`src/rtl/vga_timing_pkg.sv`:
```
// Shared timing defaults, RGB332 field widths and delay-line payload for vga_timing_gen.
// VGA_TEST_PATTERN_EN adds the colour-bar index to the payload.
package vga_timing_pkg;

    localparam int H_ACTIVE_DEF = 1024;
    localparam int H_FP_DEF     = 24;
    localparam int H_SYNC_DEF   = 136;
    localparam int H_BP_DEF     = 160;
    localparam int V_ACTIVE_DEF = 768;
    localparam int V_FP_DEF     = 3;
    localparam int V_SYNC_DEF   = 6;
    localparam int V_BP_DEF     = 29;
    localparam int PIPE_LAT_DEF = 2;

    localparam int H_TOTAL_DEF  = H_ACTIVE_DEF + H_FP_DEF + H_SYNC_DEF + H_BP_DEF;
    localparam int V_TOTAL_DEF  = V_ACTIVE_DEF + V_FP_DEF + V_SYNC_DEF + V_BP_DEF;
    localparam int HS_START_DEF = H_ACTIVE_DEF + H_FP_DEF;
    localparam int HS_END_DEF   = HS_START_DEF + H_SYNC_DEF - 1;
    localparam int VS_START_DEF = V_ACTIVE_DEF + V_FP_DEF;
    localparam int VS_END_DEF   = VS_START_DEF + V_SYNC_DEF - 1;

    localparam int H_CNT_W = 11;
    localparam int V_CNT_W = 10;

    localparam int RED_W   = 3;
    localparam int GREEN_W = 3;
    localparam int BLUE_W  = 2;
    localparam int PIXEL_W = RED_W + GREEN_W + BLUE_W;

    typedef logic [PIXEL_W-1:0] rgb332_t;

    typedef enum logic {
        ST_PRESTART,
        ST_RUN
    } gen_state_t;

`ifdef VGA_TEST_PATTERN_EN
    typedef struct packed {
        logic       active;
        logic       hs_n;
        logic       vs_n;
        logic [2:0] bar;
    } pipe_payload_t;

    localparam pipe_payload_t PAYLOAD_IDLE = '{active: 1'b0, hs_n: 1'b1, vs_n: 1'b1, bar: 3'd0};
`else
    typedef struct packed {
        logic active;
        logic hs_n;
        logic vs_n;
    } pipe_payload_t;

    localparam pipe_payload_t PAYLOAD_IDLE = '{active: 1'b0, hs_n: 1'b1, vs_n: 1'b1};
`endif

    // Each bit of the bar index fans out across a whole colour field.
    function automatic rgb332_t bar_colour(input logic [2:0] idx);
        return {{RED_W{idx[2]}}, {GREEN_W{idx[1]}}, {BLUE_W{idx[0]}}};
    endfunction

endpackage

```
`src/rtl/vga_timing_gen_if.sv`:
```
// Pixel request bus between the timing generator (master) and the pixel source (slave).
interface vga_timing_gen_if;
    import vga_timing_pkg::*;

    logic [H_CNT_W-1:0] req_x;
    logic [V_CNT_W-1:0] req_y;
    logic               req_active;
    logic               frame_start;
    logic [PIXEL_W-1:0] pixel_in;

    modport master (
        output req_x, req_y, req_active, frame_start,
        input  pixel_in
    );

    modport slave (
        input  req_x, req_y, req_active, frame_start,
        output pixel_in
    );
endinterface

```
`src/rtl/vga_delay_line.sv`:
```
// Generic WIDTH x DEPTH shift register with asynchronous active-low reset to RESET_VAL.
module vga_delay_line #(
    parameter int               WIDTH     = 1,
    parameter int               DEPTH     = 1,
    parameter logic [WIDTH-1:0] RESET_VAL = '0
) (
    input  logic             clock,
    input  logic             reset,
    input  logic [WIDTH-1:0] d_i,
    output logic [WIDTH-1:0] q_o
);

    logic [WIDTH-1:0] stage_q [DEPTH];

    always_ff @(posedge clock or negedge reset) begin
        if (!reset) begin
            // NOTE: every stage is reset, not just the head: stale sync/active bits
            // left in the line would otherwise leak a partial pulse after release.
            for (int i = 0; i < DEPTH; i++) begin
                stage_q[i] <= RESET_VAL;
            end
        end else begin
            // NOTE: non-blocking assignments let each stage take its neighbour's old value.
            stage_q[0] <= d_i;
            for (int i = 1; i < DEPTH; i++) begin
                stage_q[i] <= stage_q[i-1];
            end
        end
    end

    assign q_o = stage_q[DEPTH-1];

endmodule

```
`src/rtl/vga_timing_gen.sv`:
```
// 1024x768@60 VGA timing: pixel requests, latency-matched sync/blank, registered pins.
// VGA_TEST_PATTERN_EN enables the colour-bar substitution selected by pattern_sel.
module vga_timing_gen
    import vga_timing_pkg::*;
#(
    parameter int H_ACTIVE = H_ACTIVE_DEF,
    parameter int H_FP     = H_FP_DEF,
    parameter int H_SYNC   = H_SYNC_DEF,
    parameter int H_BP     = H_BP_DEF,
    parameter int V_ACTIVE = V_ACTIVE_DEF,
    parameter int V_FP     = V_FP_DEF,
    parameter int V_SYNC   = V_SYNC_DEF,
    parameter int V_BP     = V_BP_DEF,
    parameter int PIPE_LAT = PIPE_LAT_DEF  // legal range 1..8
) (
    input  logic               clock,
    input  logic               reset,
    vga_timing_gen_if.master   req,
    input  logic               pattern_sel,
    output logic [RED_W-1:0]   vgaRed,
    output logic [GREEN_W-1:0] vgaGreen,
    output logic [BLUE_W-1:0]  vgaBlue,
    output logic               Hsync,
    output logic               Vsync
);

    localparam int H_TOTAL  = H_ACTIVE + H_FP + H_SYNC + H_BP;
    localparam int V_TOTAL  = V_ACTIVE + V_FP + V_SYNC + V_BP;
    localparam int HS_START = H_ACTIVE + H_FP;
    localparam int HS_END   = HS_START + H_SYNC - 1;
    localparam int VS_START = V_ACTIVE + V_FP;
    localparam int VS_END   = VS_START + V_SYNC - 1;

    gen_state_t         state_q, state_d;
    logic [H_CNT_W-1:0] h_q, h_d;
    logic [V_CNT_W-1:0] v_q, v_d;
    logic               active_q, active_d;
    logic               frame_start_q, frame_start_d;
    logic               hs_n_q, hs_n_d;
    logic               vs_n_q, vs_n_d;

    // The first edge after reset only loads the decodes for (0,0); counting starts after it.
    always_comb begin
        // NOTE: every always_comb output gets a default first so no path infers a latch.
        state_d = state_q;
        h_d     = h_q;
        v_d     = v_q;
        unique case (state_q)
            ST_PRESTART: state_d = ST_RUN;
            ST_RUN: begin
                if (int'(h_q) == H_TOTAL - 1) begin
                    h_d = '0;
                    v_d = (int'(v_q) == V_TOTAL - 1) ? '0 : v_q + V_CNT_W'(1);
                end else begin
                    h_d = h_q + H_CNT_W'(1);
                end
            end
            default: state_d = ST_PRESTART;
        endcase

        active_d      = (int'(h_d) < H_ACTIVE) && (int'(v_d) < V_ACTIVE);
        frame_start_d = (h_d == '0) && (v_d == '0);
        hs_n_d        = !((int'(h_d) >= HS_START) && (int'(h_d) <= HS_END));
        vs_n_d        = !((int'(v_d) >= VS_START) && (int'(v_d) <= VS_END));
    end

    always_ff @(posedge clock or negedge reset) begin
        if (!reset) begin
            state_q       <= ST_PRESTART;
            h_q           <= '0;
            v_q           <= '0;
            active_q      <= 1'b0;
            frame_start_q <= 1'b0;
            hs_n_q        <= 1'b1;
            vs_n_q        <= 1'b1;
        end else begin
            state_q       <= state_d;
            h_q           <= h_d;
            v_q           <= v_d;
            active_q      <= active_d;
            frame_start_q <= frame_start_d;
            hs_n_q        <= hs_n_d;
            vs_n_q        <= vs_n_d;
        end
    end

    assign req.req_x       = h_q;
    assign req.req_y       = v_q;
    assign req.req_active  = active_q;
    assign req.frame_start = frame_start_q;

    pipe_payload_t req_payload;
    pipe_payload_t dly_payload;

    always_comb begin
        req_payload        = PAYLOAD_IDLE;
        req_payload.active = active_q;
        req_payload.hs_n   = hs_n_q;
        req_payload.vs_n   = vs_n_q;
`ifdef VGA_TEST_PATTERN_EN
        req_payload.bar    = h_q[9:7];
`endif
    end

    vga_delay_line #(
        .WIDTH    ($bits(pipe_payload_t)),
        .DEPTH    (PIPE_LAT),
        .RESET_VAL(PAYLOAD_IDLE)
    ) u_delay (
        .clock(clock),
        .reset(reset),
        .d_i  (req_payload),
        .q_o  (dly_payload)
    );

    rgb332_t rgb_d, rgb_q;
    logic    hsync_q, vsync_q;

    // pixel_in is sampled every cycle; anything outside the active window is discarded.
    always_comb begin
        rgb_d = '0;
        if (dly_payload.active) begin
`ifdef VGA_TEST_PATTERN_EN
            rgb_d = pattern_sel ? bar_colour(dly_payload.bar) : req.pixel_in;
`else
            rgb_d = req.pixel_in;
`endif
        end
    end

`ifndef VGA_TEST_PATTERN_EN
    logic unused_pattern_sel;
    assign unused_pattern_sel = pattern_sel;
`endif

    always_ff @(posedge clock or negedge reset) begin
        if (!reset) begin
            rgb_q   <= '0;
            hsync_q <= 1'b1;
            vsync_q <= 1'b1;
        end else begin
            rgb_q   <= rgb_d;
            hsync_q <= dly_payload.hs_n;
            vsync_q <= dly_payload.vs_n;
        end
    end

    assign {vgaRed, vgaGreen, vgaBlue} = rgb_q;
    assign Hsync = hsync_q;
    assign Vsync = vsync_q;

endmodule

```
`src/flat_wrapper.sv`:
```
// flat-port wrapper written by rule: the top's interface ports become plain ports
module vga_timing_gen_flat import vga_timing_pkg::*;
#(
    parameter int H_ACTIVE = H_ACTIVE_DEF,
    parameter int H_FP     = H_FP_DEF,
    parameter int H_SYNC   = H_SYNC_DEF,
    parameter int H_BP     = H_BP_DEF,
    parameter int V_ACTIVE = V_ACTIVE_DEF,
    parameter int V_FP     = V_FP_DEF,
    parameter int V_SYNC   = V_SYNC_DEF,
    parameter int V_BP     = V_BP_DEF,
    parameter int PIPE_LAT = PIPE_LAT_DEF                     
)
  (clock, reset, pattern_sel, vgaRed, vgaGreen, vgaBlue, Hsync, Vsync, req_req_x, req_req_y, req_req_active, req_frame_start, req_pixel_in);
  vga_timing_gen_if req_i ();
  input  logic clock;
  input  logic reset;
  input  logic pattern_sel;
  output logic [RED_W-1:0] vgaRed;
  output logic [GREEN_W-1:0] vgaGreen;
  output logic [BLUE_W-1:0] vgaBlue;
  output logic Hsync;
  output logic Vsync;
  output wire logic [$bits(req_i.req_x)-1:0] req_req_x;
  output wire logic [$bits(req_i.req_y)-1:0] req_req_y;
  output wire logic [$bits(req_i.req_active)-1:0] req_req_active;
  output wire logic [$bits(req_i.frame_start)-1:0] req_frame_start;
  input wire logic [$bits(req_i.pixel_in)-1:0] req_pixel_in;
  assign req_req_x = req_i.req_x;
  assign req_req_y = req_i.req_y;
  assign req_req_active = req_i.req_active;
  assign req_frame_start = req_i.frame_start;
  assign req_i.pixel_in = req_pixel_in;
  vga_timing_gen #(.H_ACTIVE(H_ACTIVE), .H_FP(H_FP), .H_SYNC(H_SYNC), .H_BP(H_BP), .V_ACTIVE(V_ACTIVE), .V_FP(V_FP), .V_SYNC(V_SYNC), .V_BP(V_BP), .PIPE_LAT(PIPE_LAT)) u_core (.clock(clock), .reset(reset), .req(req_i), .pattern_sel(pattern_sel), .vgaRed(vgaRed), .vgaGreen(vgaGreen), .vgaBlue(vgaBlue), .Hsync(Hsync), .Vsync(Vsync));
endmodule
```
`config.mk`:
```
export PLATFORM = asap7
export DESIGN_NAME = vga_timing_gen_flat
export DESIGN_NICKNAME = d
export VERILOG_FILES = /design/src/rtl/vga_timing_pkg.sv /design/src/rtl/vga_timing_gen_if.sv /design/src/rtl/vga_delay_line.sv /design/src/rtl/vga_timing_gen.sv /design/src/flat_wrapper.sv
export SDC_FILE = /design/constraint.sdc
export NUM_CORES = 1
export LEC_CHECK = 0
export BUFFER_PORTS_ARGS = -buffer_cell BUFx2_ASAP7_75t_R
export CAP_MARGIN = 20
export CORE_MARGIN = 1
export CORE_UTILIZATION = 56
export CORNER = BC
export DETAILED_ROUTE_END_ITERATION = 6
export GPL_TIMING_DRIVEN = 0
export PLACE_DENSITY = 0.89
export SLEW_MARGIN = 20
export SYNTH_ARGS = -nofsm -noshare
export SYNTH_HDL_FRONTEND = slang
export SYNTH_SLANG_ARGS = --single-unit
```
`constraint.sdc`:
```
# times in ps, capacitances in fF
create_clock -name clock -period 288 [get_ports clock]
set_input_delay 0 -clock clock [delete_from_list [all_inputs] [get_ports clock]]
set_output_delay 0 -clock clock [all_outputs]
set_load 3 [all_outputs]
```
Word-level counts from Yosys, hierarchy flattened
Index checks and enable logic that the tools add are counted.
{"block": "totals", "reg_bits": 42, "inputBits": 11, "output_inout_bits": 33, "word_cells": 36}
{"block": "classes", "n_addsub": 2, "order_cmp": 6, "eq_ne": 2, "mux": 6, "n_reduce_logical": 8}
{"operator": "$mux W10", "count": 3}
{"operator": "$mux W11", "count": 2}
{"operator": "$add A11 B1 Y11 const B", "count": 1}
{"operator": "$eq A11 B11 Y1 const B", "count": 1}
{"operator": "$ge A11 B11 Y1 const B", "count": 1}
{"operator": "$le A11 B11 Y1 const B", "count": 1}
{"operator": "$logic_not A11 Y1", "count": 1}
{"operator": "$lt A11 B11 Y1 const B", "count": 1}
{"operator": "$add A10 B1 Y10 const B", "count": 1}
{"operator": "$eq A10 B9 Y1 const B", "count": 1}
{"operator": "$ge A10 B10 Y1 const B", "count": 1}
{"operator": "$le A10 B10 Y1 const B", "count": 1}
{"operator": "$logic_not A10 Y1", "count": 1}
{"operator": "$lt A10 B10 Y1 const B", "count": 1}
{"operator": "$mux W8", "count": 1}
{"operator": "$logic_and A1 B1 Y1", "count": 4}
{"operator": "$logic_not A1 Y1", "count": 2}

Longest topological paths before layout
Gate-level depths: netlist of run 1.
{"block": "logic_depth", "depth_word": 7, "ltp_mapped": 8, "ltp_nobuf": 6}

By module
A second synthesis of run 1 with hierarchy kept.
{"block": "hier_totals", "cells_unflattened": 203, "hier_area_um2": 30.968}
{"module": "vga_timing_gen", "instances": 1, "cells_per_inst": 187, "area_per_inst_um2": 27.994, "seq_area_each_um2": 13.647}
{"module": "vga_delay_line", "instances": 1, "cells_per_inst": 16, "area_per_inst_um2": 2.974, "seq_area_each_um2": 2.274}

Worst setup path before layout of run 1
Ideal clock, no wire load.
{"block": "synth_timing", "path_type": "flip-flop to flip-flop", "start": "reg u_core.h_q[0] (netlist: u_core.req.req_x[0])", "end": "reg u_core.frame_start_q (netlist: u_core.req.frame_start)", "setup_ps": 14.9, "arrival_time_ps": 226.8, "path_slack_ps": 46.3, "path_stages_with_launch": 8, "n_path_buf": 2, "cell_sequence": "DFFASRHQNx1 -> BUFx6f -> OR4x1 -> OR5x2 -> BUFx6f -> OR4x1 -> OAI21x1 -> AND5x2"}
{"block": "synth_between", "elab_chain_len": 5}
{"element": "from (decl)", "line_no": "vga_timing_gen.sv:35", "text": "logic [H_CNT_W-1:0] h_q, h_d;"}
{"element": "from (signal assigned)", "line_no": "vga_timing_gen.sv:70", "text": "h_q <= '0;"}
{"element": "from (signal assigned)", "line_no": "vga_timing_gen.sv:78", "text": "h_q <= h_d;"}
{"element": "$add A11 B1 Y11 or $eq A11 B11 Y1 (tied branches)", "line_no": "vga_timing_gen.sv:55, vga_timing_gen.sv:51"}
{"element": "$mux W11 or $mux W10 (tied branches)", "line_no": "vga_timing_gen.sv:51", "text": "if (int'(h_q) == H_TOTAL - 1) begin"}
{"element": "$mux W11 or $mux W10 (tied branches)", "line_no": "vga_timing_gen.sv:48", "text": "unique case (state_q)"}
{"element": "$logic_not A11 Y1 or $logic_not A10 Y1 (tied branches)", "line_no": "vga_timing_gen.sv:62", "text": "frame_start_d = (h_d == '0) && (v_d == '0);"}
{"element": "$logic_and A1 B1 Y1 (*)", "line_no": "vga_timing_gen.sv:62"}
{"element": "named net u_core.frame_start_d", "line_no": "vga_timing_gen.sv:38", "text": "logic frame_start_q, frame_start_d;"}
{"element": "to (signal assigned)", "line_no": "vga_timing_gen.sv:81", "text": "frame_start_q <= frame_start_d;"}
{"element": "to (decl)", "line_no": "vga_timing_gen.sv:38"}
The timed path passes the listed nets; every way through them passes the cells marked *.

Worst setup path in the final report of run 1
{"block": "layout_timing", "start": "reg u_core.state_q", "end": "reg u_core.frame_start_q (netlist: u_core.req.frame_start)"}
{"block": "layout_between", "elab_chain_len": 3}
{"element": "from (decl)", "line_no": "vga_timing_gen.sv:34", "text": "gen_state_t state_q, state_d;"}
{"element": "from (signal assigned)", "line_no": "vga_timing_gen.sv:77", "text": "state_q <= state_d;"}
{"element": "$mux W11 or $mux W10 (tied branches)", "line_no": "vga_timing_gen.sv:48"}
{"element": "$logic_not A11 Y1 or $logic_not A10 Y1 (tied branches)", "line_no": "vga_timing_gen.sv:62"}
{"element": "$logic_and A1 B1 Y1 (*)", "line_no": "vga_timing_gen.sv:62"}
{"element": "named net u_core.frame_start_d", "line_no": "vga_timing_gen.sv:38"}
Marked as above.

==> flow_metrics.py, run 1 <==
metrics = {
    "grt": {
        "global_route_total_usage_across_every_layer_pct": 7.697,
        "grt_pass1_vias": 1959,
        "grt_start_max_net_pins": 34,
        "global_route.overflow_total": 0,
        "grt_first_pass_wirelength_um": 864,
    },
    "clocking": {
        "clock_tree.buffer_depth": 2,
        "clockRootBuffer": "BUFx2_ASAP7_75t_R",
        "worstSkewPairLatency_ps": 41,
        "cts-resized-gates": 0,
        "cts.sink_count": 42,
        "ctsHtreeMaxLevel": 2,
        "clock_pin_transition_on_the_worst_setup_and_hold_timing_paths_ps": 30,
        "cts_tree": "done",
        "tritoncts_buffers": 5,
    },
    "finish": {
        "fin_util_pct": 77.35,
        "multi_input_area_um2": 11.37,
        "num_antenna_cells": 0,
        "final_layout_size_suffix_gt1_share_pct": 37.96,
        "layout.cells.non_filler": 376,
        "fillers": 232,
        "final-seq-area_um2": 15.92,
        "syn2layout_area_growth_pct": 31.40,
        "final_design_area_no_fill_um2": 39.29,
        "design.final.nets": 334,
    },
    "floorplan": {
        "die-width_um": 9.307,
        "pin_count": 44,
        "floorplan.rows": 26,
        "die_area_um2": 86.62,
        "area_of_the_core_um2": 50.80,
        "die_span_in_y_um": 9.307,
        "floorplan.initialDensity_pct": 58.87,
    },
    "critical_path": {
        "critical_path.top_delay_family": "simple AND/OR/NAND/NOR gates",
        "critical_path.reg2reg.endpoint": "u_core.req.frame_start",
        "timing.critical_path.slowest_stage_cell": "DFFASRHQNx1_ASAP7_75t_R",
        "critical_setup_path_class": "register to register",
        "critical_path.endpoint_type": "register",
        "critical_path.reg2reg.startpoint": "u_core.state_q",
        "path_cells": "OR4x1 -> OR5x2 -> BUFx6f -> OR4x1 -> OAI21x1 -> AND5x2",
        "setup.worst_path.start_class": "register",
        "reg2reg_slack_ps": 28,
        "worst_endpoint_required_time_ps": 314,
        "critical_path.most_common_cell": "OR4x1_ASAP7_75t_R",
        "arrival_ps": 286,
        "path_max_fanout": 10,
        "timing.reg2reg.worst_path_depth": 6,
        "timing.critical_path.slowest_cell_delay_ps": 61,
        "crit_path_buf_inv_count": 1,
    },
    "drt": {
        "m2_length_um": 195,
        "route.m3.wl_um": 256,
        "routed-wl-m4_um": 52,
        "finalWirelength_um": 521,
        "drt-initial-drc-count": 32,
        "post-route-drc-count": 0,
        "dr_total_vias": 2186,
        "antenna_violating_nets_post_route": 0,
        "routed_via_count_divided_by_cell_count": 5.814,
        "drt_pre_antenna_iters": 2,
        "routed_wire_length_per_instance_um": 1.386,
    },
    "pwr": {
        "p_leak_nw": 19.95,
        "totalPowerFinal_mw": 0.5291,
        "cellPowerDensity_mw_per_mm2": 13470,
        "ir_drop_mv": 3.392,
    },
    "place": {
        "detailedPlacementHpwl_um": 364.8,
        "gp_congestion": 0.5057,
        "placement.cell_area_um2": 36.32,
        "numPortBuffers": 42,
        "dp_cells": 339,
    },
    "synth": {
        "most_instantiated_cells_after_synthesis": "47 x INVx1_ASAP7_75t_R, 42 x DFFASRHQNx1_ASAP7_75t_R, 14 x AND2x2_ASAP7_75t_R",
        "ys_seq_area_share_pct": 53.24,
        "synth.lib_cells_used.distinct": 27,
        "yosys_register_bits": 42,
        "postSynthCellCount": 203,
        "synth_ff_type": "DFFASRHQNx1_ASAP7_75t_R",
        "share_of_synthesized_flip_flops_with_an_asynchronous_set_or_reset_pct": 100.0,
        "yosys_warnings": 1,
        "synthDominantAreaCellType": "DFFASRHQNx1_ASAP7_75t_R",
        "fraction_of_post_synthesis_cell_area_in_the_top_cell_type_by_area_pct": 53.24,
        "post_synth.cell_area_avg_um2": 0.1473,
        "syn_area_um2": 29.90,
        "most_used_standard_cell_by_instance_count_after_synthesis": "INVx1_ASAP7_75t_R",
        "synth_top_cells_by_area": "DFFASRHQNx1_ASAP7_75t_R 53%, INVx1_ASAP7_75t_R 6.9%, XNOR2x2_ASAP7_75t_R 4.8%",
    },
    "hold_path": {
        "hp-class": "input pin to register",
        "min-delay-start": "req_pixel_in[4]",
        "holdPathStages": 5,
        "worstHoldEndpoint": "u_core.rgb_q[4]",
    },
    "timing": {
        "fin_worst_skew_ps": 4.338,
        "max-slew-margin-rel_pct": 67.46,
        "final_hold_viol_count": 0,
        "min_period_ps": 259.6,
        "rsz0062_at_grt": "false",
        "max_freq_mhz": 3852,
        "final-max-slew-violation-count": 0,
        "number_of_failing_setup_endpoints_in_the_final_timing_report": 0,
        "final_min_period_over_clock_period_pct": 90.14,
        "timing_worst_slew_pin_value_ps": 104.1,
        "timing.setup.tns_ps": 0,
    },
    "run_status": {
        "outcome": "finished, final reports clean",
    },
    "flow_run": {
        "max_cap_viol_count": 0,
    },
}
worst register-to-register path: cells and delay by family, from the launching register on:
family | cells | stage delay (ps)
compound gates | 1 | 12
buf+inv | 1 | 22
flops | 1 | 61
simple gates | 4 | 152
cells by family (layout without fill, tap and decap cells):
group           after synthesis  after routing  share of synthesized area [%]
compound gates               28             28                          9.703
other cells                   1             43                         0.1463
xor+xnor                     10             10                          5.363
flops                        42             42                          53.24
simple gates                 70             70                          22.96
buf+inv                      52            131                          8.581
worst max path at each step:
stage / slack, ps / to / cells past startpoint / startpoint
after CTS: 29 / u_core.req.frame_start / 6 / u_core.state_q
final: 28 / u_core.req.frame_start / 6 / u_core.state_q
after global routing: 23 / u_core.req.frame_start / 6 / u_core.state_q
after floorplan: 46 / u_core.req.frame_start / 7 / u_core.req.req_x[0]
after global placement: 36 / u_core.req.frame_start / 6 / u_core.state_q
after detailed placement: 34 / u_core.req.frame_start / 6 / u_core.state_q
power by group:
part | leakage (nW) | internal, mW | switching (mW)
clock | 0.663 | 0.0651 | 0.0743
sequential | 4.80 | 0.195 | 0.0239
combinational | 14.5 | 0.0847 | 0.0862
layout by cell type (no fill, tap or decap), types with 3 or more instances in the layout:
master and n:
OA21x2_ASAP7_75t_R 4, DFFASRHQNx1_ASAP7_75t_R 42, OR3x1_ASAP7_75t_R 7, XNOR2x2_ASAP7_75t_R 9, AND2x2_ASAP7_75t_R 14, OR2x2_ASAP7_75t_R 6
AO21x1_ASAP7_75t_R 12, OR4x1_ASAP7_75t_R 13, TIEHIx1_ASAP7_75t_R 43, NAND2x1_ASAP7_75t_R 10, BUFx2_ASAP7_75t_R 79, OAI21x1_ASAP7_75t_R 5
NOR2x1_ASAP7_75t_R 6, AND3x1_ASAP7_75t_R 5, INVx1_ASAP7_75t_R 47, AOI21x1_ASAP7_75t_R 3
metal layers:
| metal | GRT usage (%) | share of wire (%) |
|---|---|---|
| M2 | 17.32 | 37 |
| M3 | 15.45 | 49 |
| M4 | 2.766 | 10 |
| M5 | 2.105 | 3.1 |
| M6 | 0 | 0 |
| M7 | 0 | 0 |
sequential cells by signal (all words and copies together) (netlist names):
signal,cells
u_core.req.req_x,11
u_core.req.req_y,10
u_core.rgb_q,8
u_core.u_delay.q_o,3
u_core.u_delay.stage_q,3
u_core.Hsync,1
u_core.Vsync,1
u_core.hs_n_q,1
u_core.req.frame_start,1
u_core.req.req_active,1
u_core.state_q,1
u_core.vs_n_q,1
what timing repair did:
action / in CTS / in global routing
hold endpoints to repair: 42 / 0
endpoints found under the setup margin: 0 / 0
setup buffers: 0 / 0
hold buffers: 29 / 0
area by class of cell:
cell class / count / area share [%]
buffer: 5 / 1.299
clock buffer: 7 / 1.967
clock inverter: 1 / 0.2226
inverter: 47 / 5.232
multi-input combinational: 108 / 28.94
sequential: 42 / 40.52
tap: 52 / 3.859
tie: 43 / 4.787
timing repair buffer: 71 / 13.17
per-stage QoR:
stage               worst slack, ps  hold slack, ps
CTS                           28.77           4.441
global placement              35.85           14.23
floorplan                     46.27          -25.79
finish                        28.40           4.276
detailed placement            34.11           14.31
global route                  22.77           3.602
No activity file was read; power rests on OpenSTA's default activity.
==> run 2, diff against run 1 <==
--- a/config.mk
+++ b/config.mk
@@ -13,6 +13,7 @@
 export DETAILED_ROUTE_END_ITERATION = 6
 export GPL_TIMING_DRIVEN = 0
 export PLACE_DENSITY = 0.89
+export REMOVE_ABC_BUFFERS = 1
 export SLEW_MARGIN = 20
 export SYNTH_ARGS = -nofsm -noshare
 export SYNTH_HDL_FRONTEND = slang
==> run 2 against run 1 <==
Against the previous run:
- global-route usage rose by 0.25 points
- die area did not move
- sequential power rose by 2%
- critical path type unchanged
- sequential share of layout area rose by 0.89 points
- total power fell by 8.1%
- largest cell class unchanged
- critical path depth did not move
- cell count fell by 1.6%
- count of clock-buffer cells in the layout fell by 1
- clock skew rose by 0.14 ps
- routed wire length rose by 2.9%
- via count fell by 3.8%
- fmax fell by 4.1%
==> flow_metrics.py, run 2 (synthesis results as in run 1) <==
metrics = {
    "clocking": {
        "clockRootBuffer": "BUFx2_ASAP7_75t_R",
        "ctsHtreeMaxLevel": 2,
        "cts.sink_count": 42,
        "worstSkewPairLatency_ps": 40,
        "tritoncts_buffers": 5,
        "clock_tree.buffer_depth": 2,
        "cts-hold-fix-buffers": 28,
        "cts_tree": "done",
        "clock_pin_transition_on_the_worst_setup_and_hold_timing_paths_ps": 28,
        "cts-resized-gates": 0,
        "post-cts-setup-buffers": 0,
    },
    "grt": {
        "grt_pass1_vias": 1940,
        "grt_first_pass_wirelength_um": 885,
        "grt_start_max_net_pins": 25,
        "global_route_total_usage_across_every_layer_pct": 7.943,
        "global_route.overflow_total": 0,
    },
    "timing": {
        "min_period_ps": 270.6,
        "number_of_failing_setup_endpoints_in_the_final_timing_report": 0,
        "rsz0062_at_grt": "false",
        "timing.setup.tns_ps": 0,
        "final-max-slew-violation-count": 0,
        "final_hold_viol_count": 0,
        "max-slew-margin-rel_pct": 74.01,
        "hold_slack_ps": 1.422,
        "max_freq_mhz": 3696,
        "final_min_period_over_clock_period_pct": 93.96,
        "timing_worst_slew_pin_value_ps": 83.18,
        "fin_worst_skew_ps": 4.476,
    },
    "pwr": {
        "p_leak_nw": 18.86,
        "totalPowerFinal_mw": 0.4863,
        "cellPowerDensity_mw_per_mm2": 12650,
        "ir_drop_mv": 2.787,
    },
    "drt": {
        "routed_wire_length_per_instance_um": 1.449,
        "routed_via_count_divided_by_cell_count": 5.681,
        "finalWirelength_um": 536,
        "drt-initial-drc-count": 33,
        "dr_total_vias": 2102,
        "post-route-drc-count": 0,
        "drt_pre_antenna_iters": 2,
        "antenna_violating_nets_post_route": 0,
    },
    "finish": {
        "layout_commonest_cell": "BUFx2_ASAP7_75t_R",
        "num_antenna_cells": 0,
        "design.final.nets": 328,
        "largest_register_ffs": 11,
        "layout.cells.most_common_list": "76 x BUFx2_ASAP7_75t_R, 47 x INVx1_ASAP7_75t_R, 43 x TIEHIx1_ASAP7_75t_R, 42 x DFFASRHQNx1_ASAP7_75t_R, 14 x AND2x2_ASAP7_75t_R",
        "final_design_area_no_fill_um2": 38.45,
        "final_layout_size_suffix_gt1_share_pct": 36.79,
        "fin_util_pct": 75.69,
        "fillers": 249,
        "syn2layout_area_growth_pct": 28.57,
    },
    "critical_path": {
        "timing.critical_path.slowest_cell_delay_ps": 63,
        "setup.worst_path.start_class": "register",
        "timing.critical_path.from": "u_core.req.req_x[0]",
        "worst_endpoint_required_time_ps": 315,
        "timing.critical_path.slowest_stage_cell": "DFFASRHQNx1_ASAP7_75t_R",
        "arrival_ps": 297,
        "critical_path.reg2reg.startpoint": "u_core.req.req_x[0]",
        "path_max_fanout": 14,
        "timing.reg2reg.worst_path_depth": 6,
        "path_cells": "OR4x1 -> OR5x2 -> OR3x1 -> AO21x1 -> OAI21x1 -> AND5x2",
        "reg2reg_slack_ps": 17,
        "critical_path.endpoint_type": "register",
        "critical_setup_path_class": "register to register",
        "critical_path.reg2reg.endpoint": "u_core.req.frame_start",
    },
    "floorplan": {
        "floorplan.rows": 26,
        "area_of_the_core_um2": 50.80,
        "die_area_um2": 86.62,
        "floorplan.initialDensity_pct": 58.87,
        "pin_count": 44,
        "die_span_in_y_um": 9.307,
        "die-width_um": 9.307,
    },
    "place": {
        "numPortBuffers": 42,
        "placement.cell_area_um2": 35.81,
        "gp_congestion": 0.5415,
        "detailedPlacementHpwl_um": 371.1,
    },
    "hold_path": {
        "hp-class": "input pin to asynchronous set/reset pin",
    },
    "run_status": {
        "outcome": "finished, final reports clean",
    },
    "flow_run": {
        "max_cap_viol_count": 0,
    },
}
[run 2: cell types whose count changed in the layout (fill, tap and decap cells not counted)]
| cell | change |
|---|---|
| INVx3_ASAP7_75t_R | +1 |
| BUFx8_ASAP7_75t_R | -1 |
| BUFx2_ASAP7_75t_R | -3 |
| BUFx12_ASAP7_75t_R | -1 |
| BUFx6f_ASAP7_75t_R | -2 |
[run 2: worst max-delay path: cells and delay by family, from the launching register on]
kind             cells  cell delay (ps)
flip-flops           1               63
AND/OR/NAND/NOR      4              163
AO/OA/AOI/OAI        2               27
[run 2: where the power goes]
group	internal, mW	leakage [nW]	total (mW)	switching (mW)
logic	0.0783	13.7	0.157	0.0790
clock network	0.0324	0.375	0.105	0.0726
registers	0.195	4.80	0.224	0.0291
[run 2: how the worst max path moves through the flow]
| stage | end | cells after the start |
|---|---|---|
| floorplan | u_core.req.frame_start | 6 |
| global placement | u_core.req.frame_start | 6 |
| detailed placement | u_core.req.frame_start | 6 |
| CTS | u_core.req.frame_start | 6 |
| global route | u_core.req.frame_start | 6 |
| finish | u_core.req.frame_start | 6 |
[run 2: final cells by class]
type / count / area, um2 / share of cell area, %
tap: 52 / 1.516 / 3.944
multi-input combinational: 108 / 11.37 / 29.58
sequential: 42 / 15.92 / 41.41
clock buffer: 6 / 0.4374 / 1.138
tie: 43 / 1.881 / 4.892
clock inverter: 2 / 0.1604 / 0.4171
timing repair buffer: 70 / 5.103 / 13.27
inverter: 47 / 2.056 / 5.347
[run 2: metal layers]
| layer | up-vias | wire (um) | track usage, % |
|---|---|---|---|
| M1 | 829 | - | - |
| M2 | 1108 | 184 | 17.27 |
| M3 | 142 | 283 | 16.50 |
| M4 | 23 | 53 | 2.391 |
| M5 | 0 | 14 | 2.545 |
| M6 | 0 | 0 | 0 |
| M7 | - | 0 | 0 |
[run 2: per-stage QoR]
| stage | setup slack (ps) | std cells |
|---|---|---|
| 2_1_floorplan | 37.50 | 240 |
| 3_3_place_gp | 25.02 | 334 |
| 3_5_place_dp | 23.72 | 334 |
| 4_1_cts | 18.48 | 370 |
| 5_1_grt | 9.332 | 370 |
| 6_report | 17.40 | 370 |
==> run 3, diff against run 2 <==
--- a/config.mk
+++ b/config.mk
@@ -8,11 +8,12 @@
 export BUFFER_PORTS_ARGS = -buffer_cell BUFx2_ASAP7_75t_R
 export CAP_MARGIN = 20
 export CORE_MARGIN = 1
-export CORE_UTILIZATION = 56
+export CORE_UTILIZATION = 57
 export CORNER = BC
+export CTS_BUF_LIST = BUFx4_ASAP7_75t_R
 export DETAILED_ROUTE_END_ITERATION = 6
 export GPL_TIMING_DRIVEN = 0
-export PLACE_DENSITY = 0.89
+export PLACE_DENSITY = 0.91
 export REMOVE_ABC_BUFFERS = 1
 export SLEW_MARGIN = 20
 export SYNTH_ARGS = -nofsm -noshare
==> run 3 against run 2 <==
Against the previous run:
- worst setup slack lost 1.2 ps
- total power up 4.9%
- global-route usage up 0.098 points
- routed wire length is 0.19% lower
- cell area up 0.64%
- critical path depth did not move
- non-clock buffer count rose by 1
- sequential share of layout area down 0.27 points
- largest power group unchanged
- combinational power about the same
- first-iteration DRC count is 42% lower
- critical endpoint unchanged
- via count rose by 0.38%
- flip-flop and latch count unchanged
==> flow_metrics.py, run 3 (synthesis results as in run 1) <==
metrics = {
    "run_status": {
        "outcome": "finished, final reports clean",
    },
    "finish": {
        "syn2layout_area_growth_pct": 29.40,
        "largest_register_ffs": 11,
        "final_layout_size_suffix_gt1_share_pct": 36.99,
        "layout_commonest_cell": "BUFx2_ASAP7_75t_R",
        "layout.cells.most_common_list": "71 x BUFx2_ASAP7_75t_R, 47 x INVx1_ASAP7_75t_R, 43 x TIEHIx1_ASAP7_75t_R, 42 x DFFASRHQNx1_ASAP7_75t_R, 14 x AND2x2_ASAP7_75t_R",
        "design.final.nets": 329,
        "num_antenna_cells": 0,
        "fin_util_pct": 76.75,
        "final_design_area_no_fill_um2": 38.70,
    },
    "critical_path": {
        "critical_path.endpoint_type": "register",
        "reg2reg_slack_ps": 16,
        "path_max_fanout": 14,
        "timing.critical_path.slowest_stage_cell": "DFFASRHQNx1_ASAP7_75t_R",
        "setup.worst_path.start_class": "register",
        "critical_path.reg2reg.startpoint": "u_core.req.req_x[0]",
        "timing.critical_path.slowest_cell_delay_ps": 61,
        "timing.reg2reg.worst_path_depth": 6,
        "path_cells": "OR4x1 -> OR5x2 -> OR3x1 -> AO21x1 -> OAI21x1 -> AND5x2",
        "worst_endpoint_required_time_ps": 317,
        "critical_setup_path_class": "register to register",
        "critical_path.reg2reg.endpoint": "u_core.req.frame_start",
        "arrival_ps": 301,
    },
    "timing": {
        "timing.setup.tns_ps": 0,
        "number_of_failing_setup_endpoints_in_the_final_timing_report": 0,
        "final_min_period_over_clock_period_pct": 94.38,
        "final_hold_viol_count": 0,
        "max_freq_mhz": 3679,
        "rsz0062_at_grt": "false",
        "timing_worst_slew_pin_value_ps": 110.5,
        "final-max-slew-violation-count": 0,
        "max-slew-margin-rel_pct": 65.47,
        "min_period_ps": 271.8,
        "fin_worst_skew_ps": 3.145,
    },
    "floorplan": {
        "area_of_the_core_um2": 50.42,
        "die_area_um2": 85.43,
        "pin_count": 44,
        "floorplan.initialDensity_pct": 59.31,
        "die-width_um": 9.243,
        "die_span_in_y_um": 9.243,
        "floorplan.rows": 26,
    },
    "hold_path": {
        "hp-class": "input pin to register",
        "worstHoldEndpoint": "u_core.rgb_q[5]",
        "min-delay-start": "req_pixel_in[5]",
        "holdPathStages": 5,
    },
    "drt": {
        "drt_pre_antenna_iters": 2,
        "post-route-drc-count": 0,
        "routed_via_count_divided_by_cell_count": 5.687,
        "dr_total_vias": 2110,
        "routed_wire_length_per_instance_um": 1.442,
        "drt-initial-drc-count": 19,
        "finalWirelength_um": 535,
        "antenna_violating_nets_post_route": 0,
    },
    "grt": {
        "grt_pass1_vias": 1963,
        "grt_first_pass_wirelength_um": 872,
        "global_route.overflow_total": 0,
        "global_route_total_usage_across_every_layer_pct": 8.041,
        "grt_start_max_net_pins": 35,
    },
    "pwr": {
        "p_leak_nw": 19.10,
        "ir_drop_mv": 3.324,
        "cellPowerDensity_mw_per_mm2": 13190,
    },
    "clocking": {
        "worstSkewPairLatency_ps": 43,
        "clockRootBuffer": "BUFx4_ASAP7_75t_R",
        "clock_pin_transition_on_the_worst_setup_and_hold_timing_paths_ps": 19,
        "cts_tree": "done",
        "clock_tree.buffer_depth": 2,
        "cts.sink_count": 42,
        "ctsHtreeMaxLevel": 2,
        "tritoncts_buffers": 5,
        "cts-resized-gates": 0,
    },
    "place": {
        "placement.cell_area_um2": 35.81,
        "gp_congestion": 0.5025,
        "detailedPlacementHpwl_um": 369.4,
        "numPortBuffers": 42,
    },
    "flow_run": {
        "max_cap_viol_count": 0,
    },
}
[run 3: layer usage]
metal / track usage, % / wire length (um) / share of wire [%] / vias to the layer above
M2: 17.13 / 195 / 36 / 1127
M5: 3.353 / 20 / 3.7 / 0
M1: - / - / - / 831
M7: 0 / 0 / 0 / -
M3: 16.34 / 271 / 51 / 127
M4: 2.550 / 47 / 8.8 / 25
M6: 0 / 0 / 0 / 0
[run 3: cell type report]
type / count / area, um2
clock inverters: 2 / 0.1604
repair buffers: 71 / 5.176
multi-input cells: 108 / 11.37
well taps: 52 / 1.516
tie cells: 43 / 1.881
flip-flops and latches: 42 / 15.92
clock buffers: 6 / 0.6124
inverters: 47 / 2.056
fillers: 256 / 11.72
[run 3: power by group]
group	total (mW)	internal, mW	switching [mW]
Sequential	0.224	0.195	0.0291
Clock	0.128	0.0540	0.0740
Combinational	0.158	0.0785	0.0794
[run 3: per-stage QoR]
stage | std cells | setup WS (ps) | hold WS, ps | total power [mW]
5_1_grt | 371 | 10.18 | 3.103 | 0.5270
2_1_floorplan | 240 | 37.50 | -25.79 | 0.3373
3_5_place_dp | 334 | 21.47 | 14.36 | 0.3784
4_1_cts | 371 | 18.22 | 3.261 | 0.5117
6_report | 371 | 16.19 | 4.500 | 0.5102
3_3_place_gp | 334 | 24.25 | 14.20 | 0.3752
[run 3: worst max-delay path, delay by kind of cell, from the launching register on]
| kind | cells | cell delay, ps |
|---|---|---|
| compound gates | 2 | 28 |
| flops | 1 | 61 |
| simple gates | 4 | 164 |
[run 3: worst max path at each step]
stage,start,slack [ps],endpoint
6_report,u_core.req.req_x[0],16,u_core.req.frame_start
5_1_grt,u_core.req.req_x[0],10,u_core.req.frame_start
4_1_cts,u_core.req.req_x[0],18,u_core.req.frame_start
3_5_place_dp,u_core.req.req_x[0],21,u_core.req.frame_start
3_3_place_gp,u_core.req.req_x[0],24,u_core.req.frame_start
2_1_floorplan,u_core.req.req_x[0],38,u_core.req.frame_start
[run 3: what timing repair did]
item	4_1_cts	5_1_grt
hold endpoints to repair	42	0
setup buffers	0	0
hold buffers	29	0
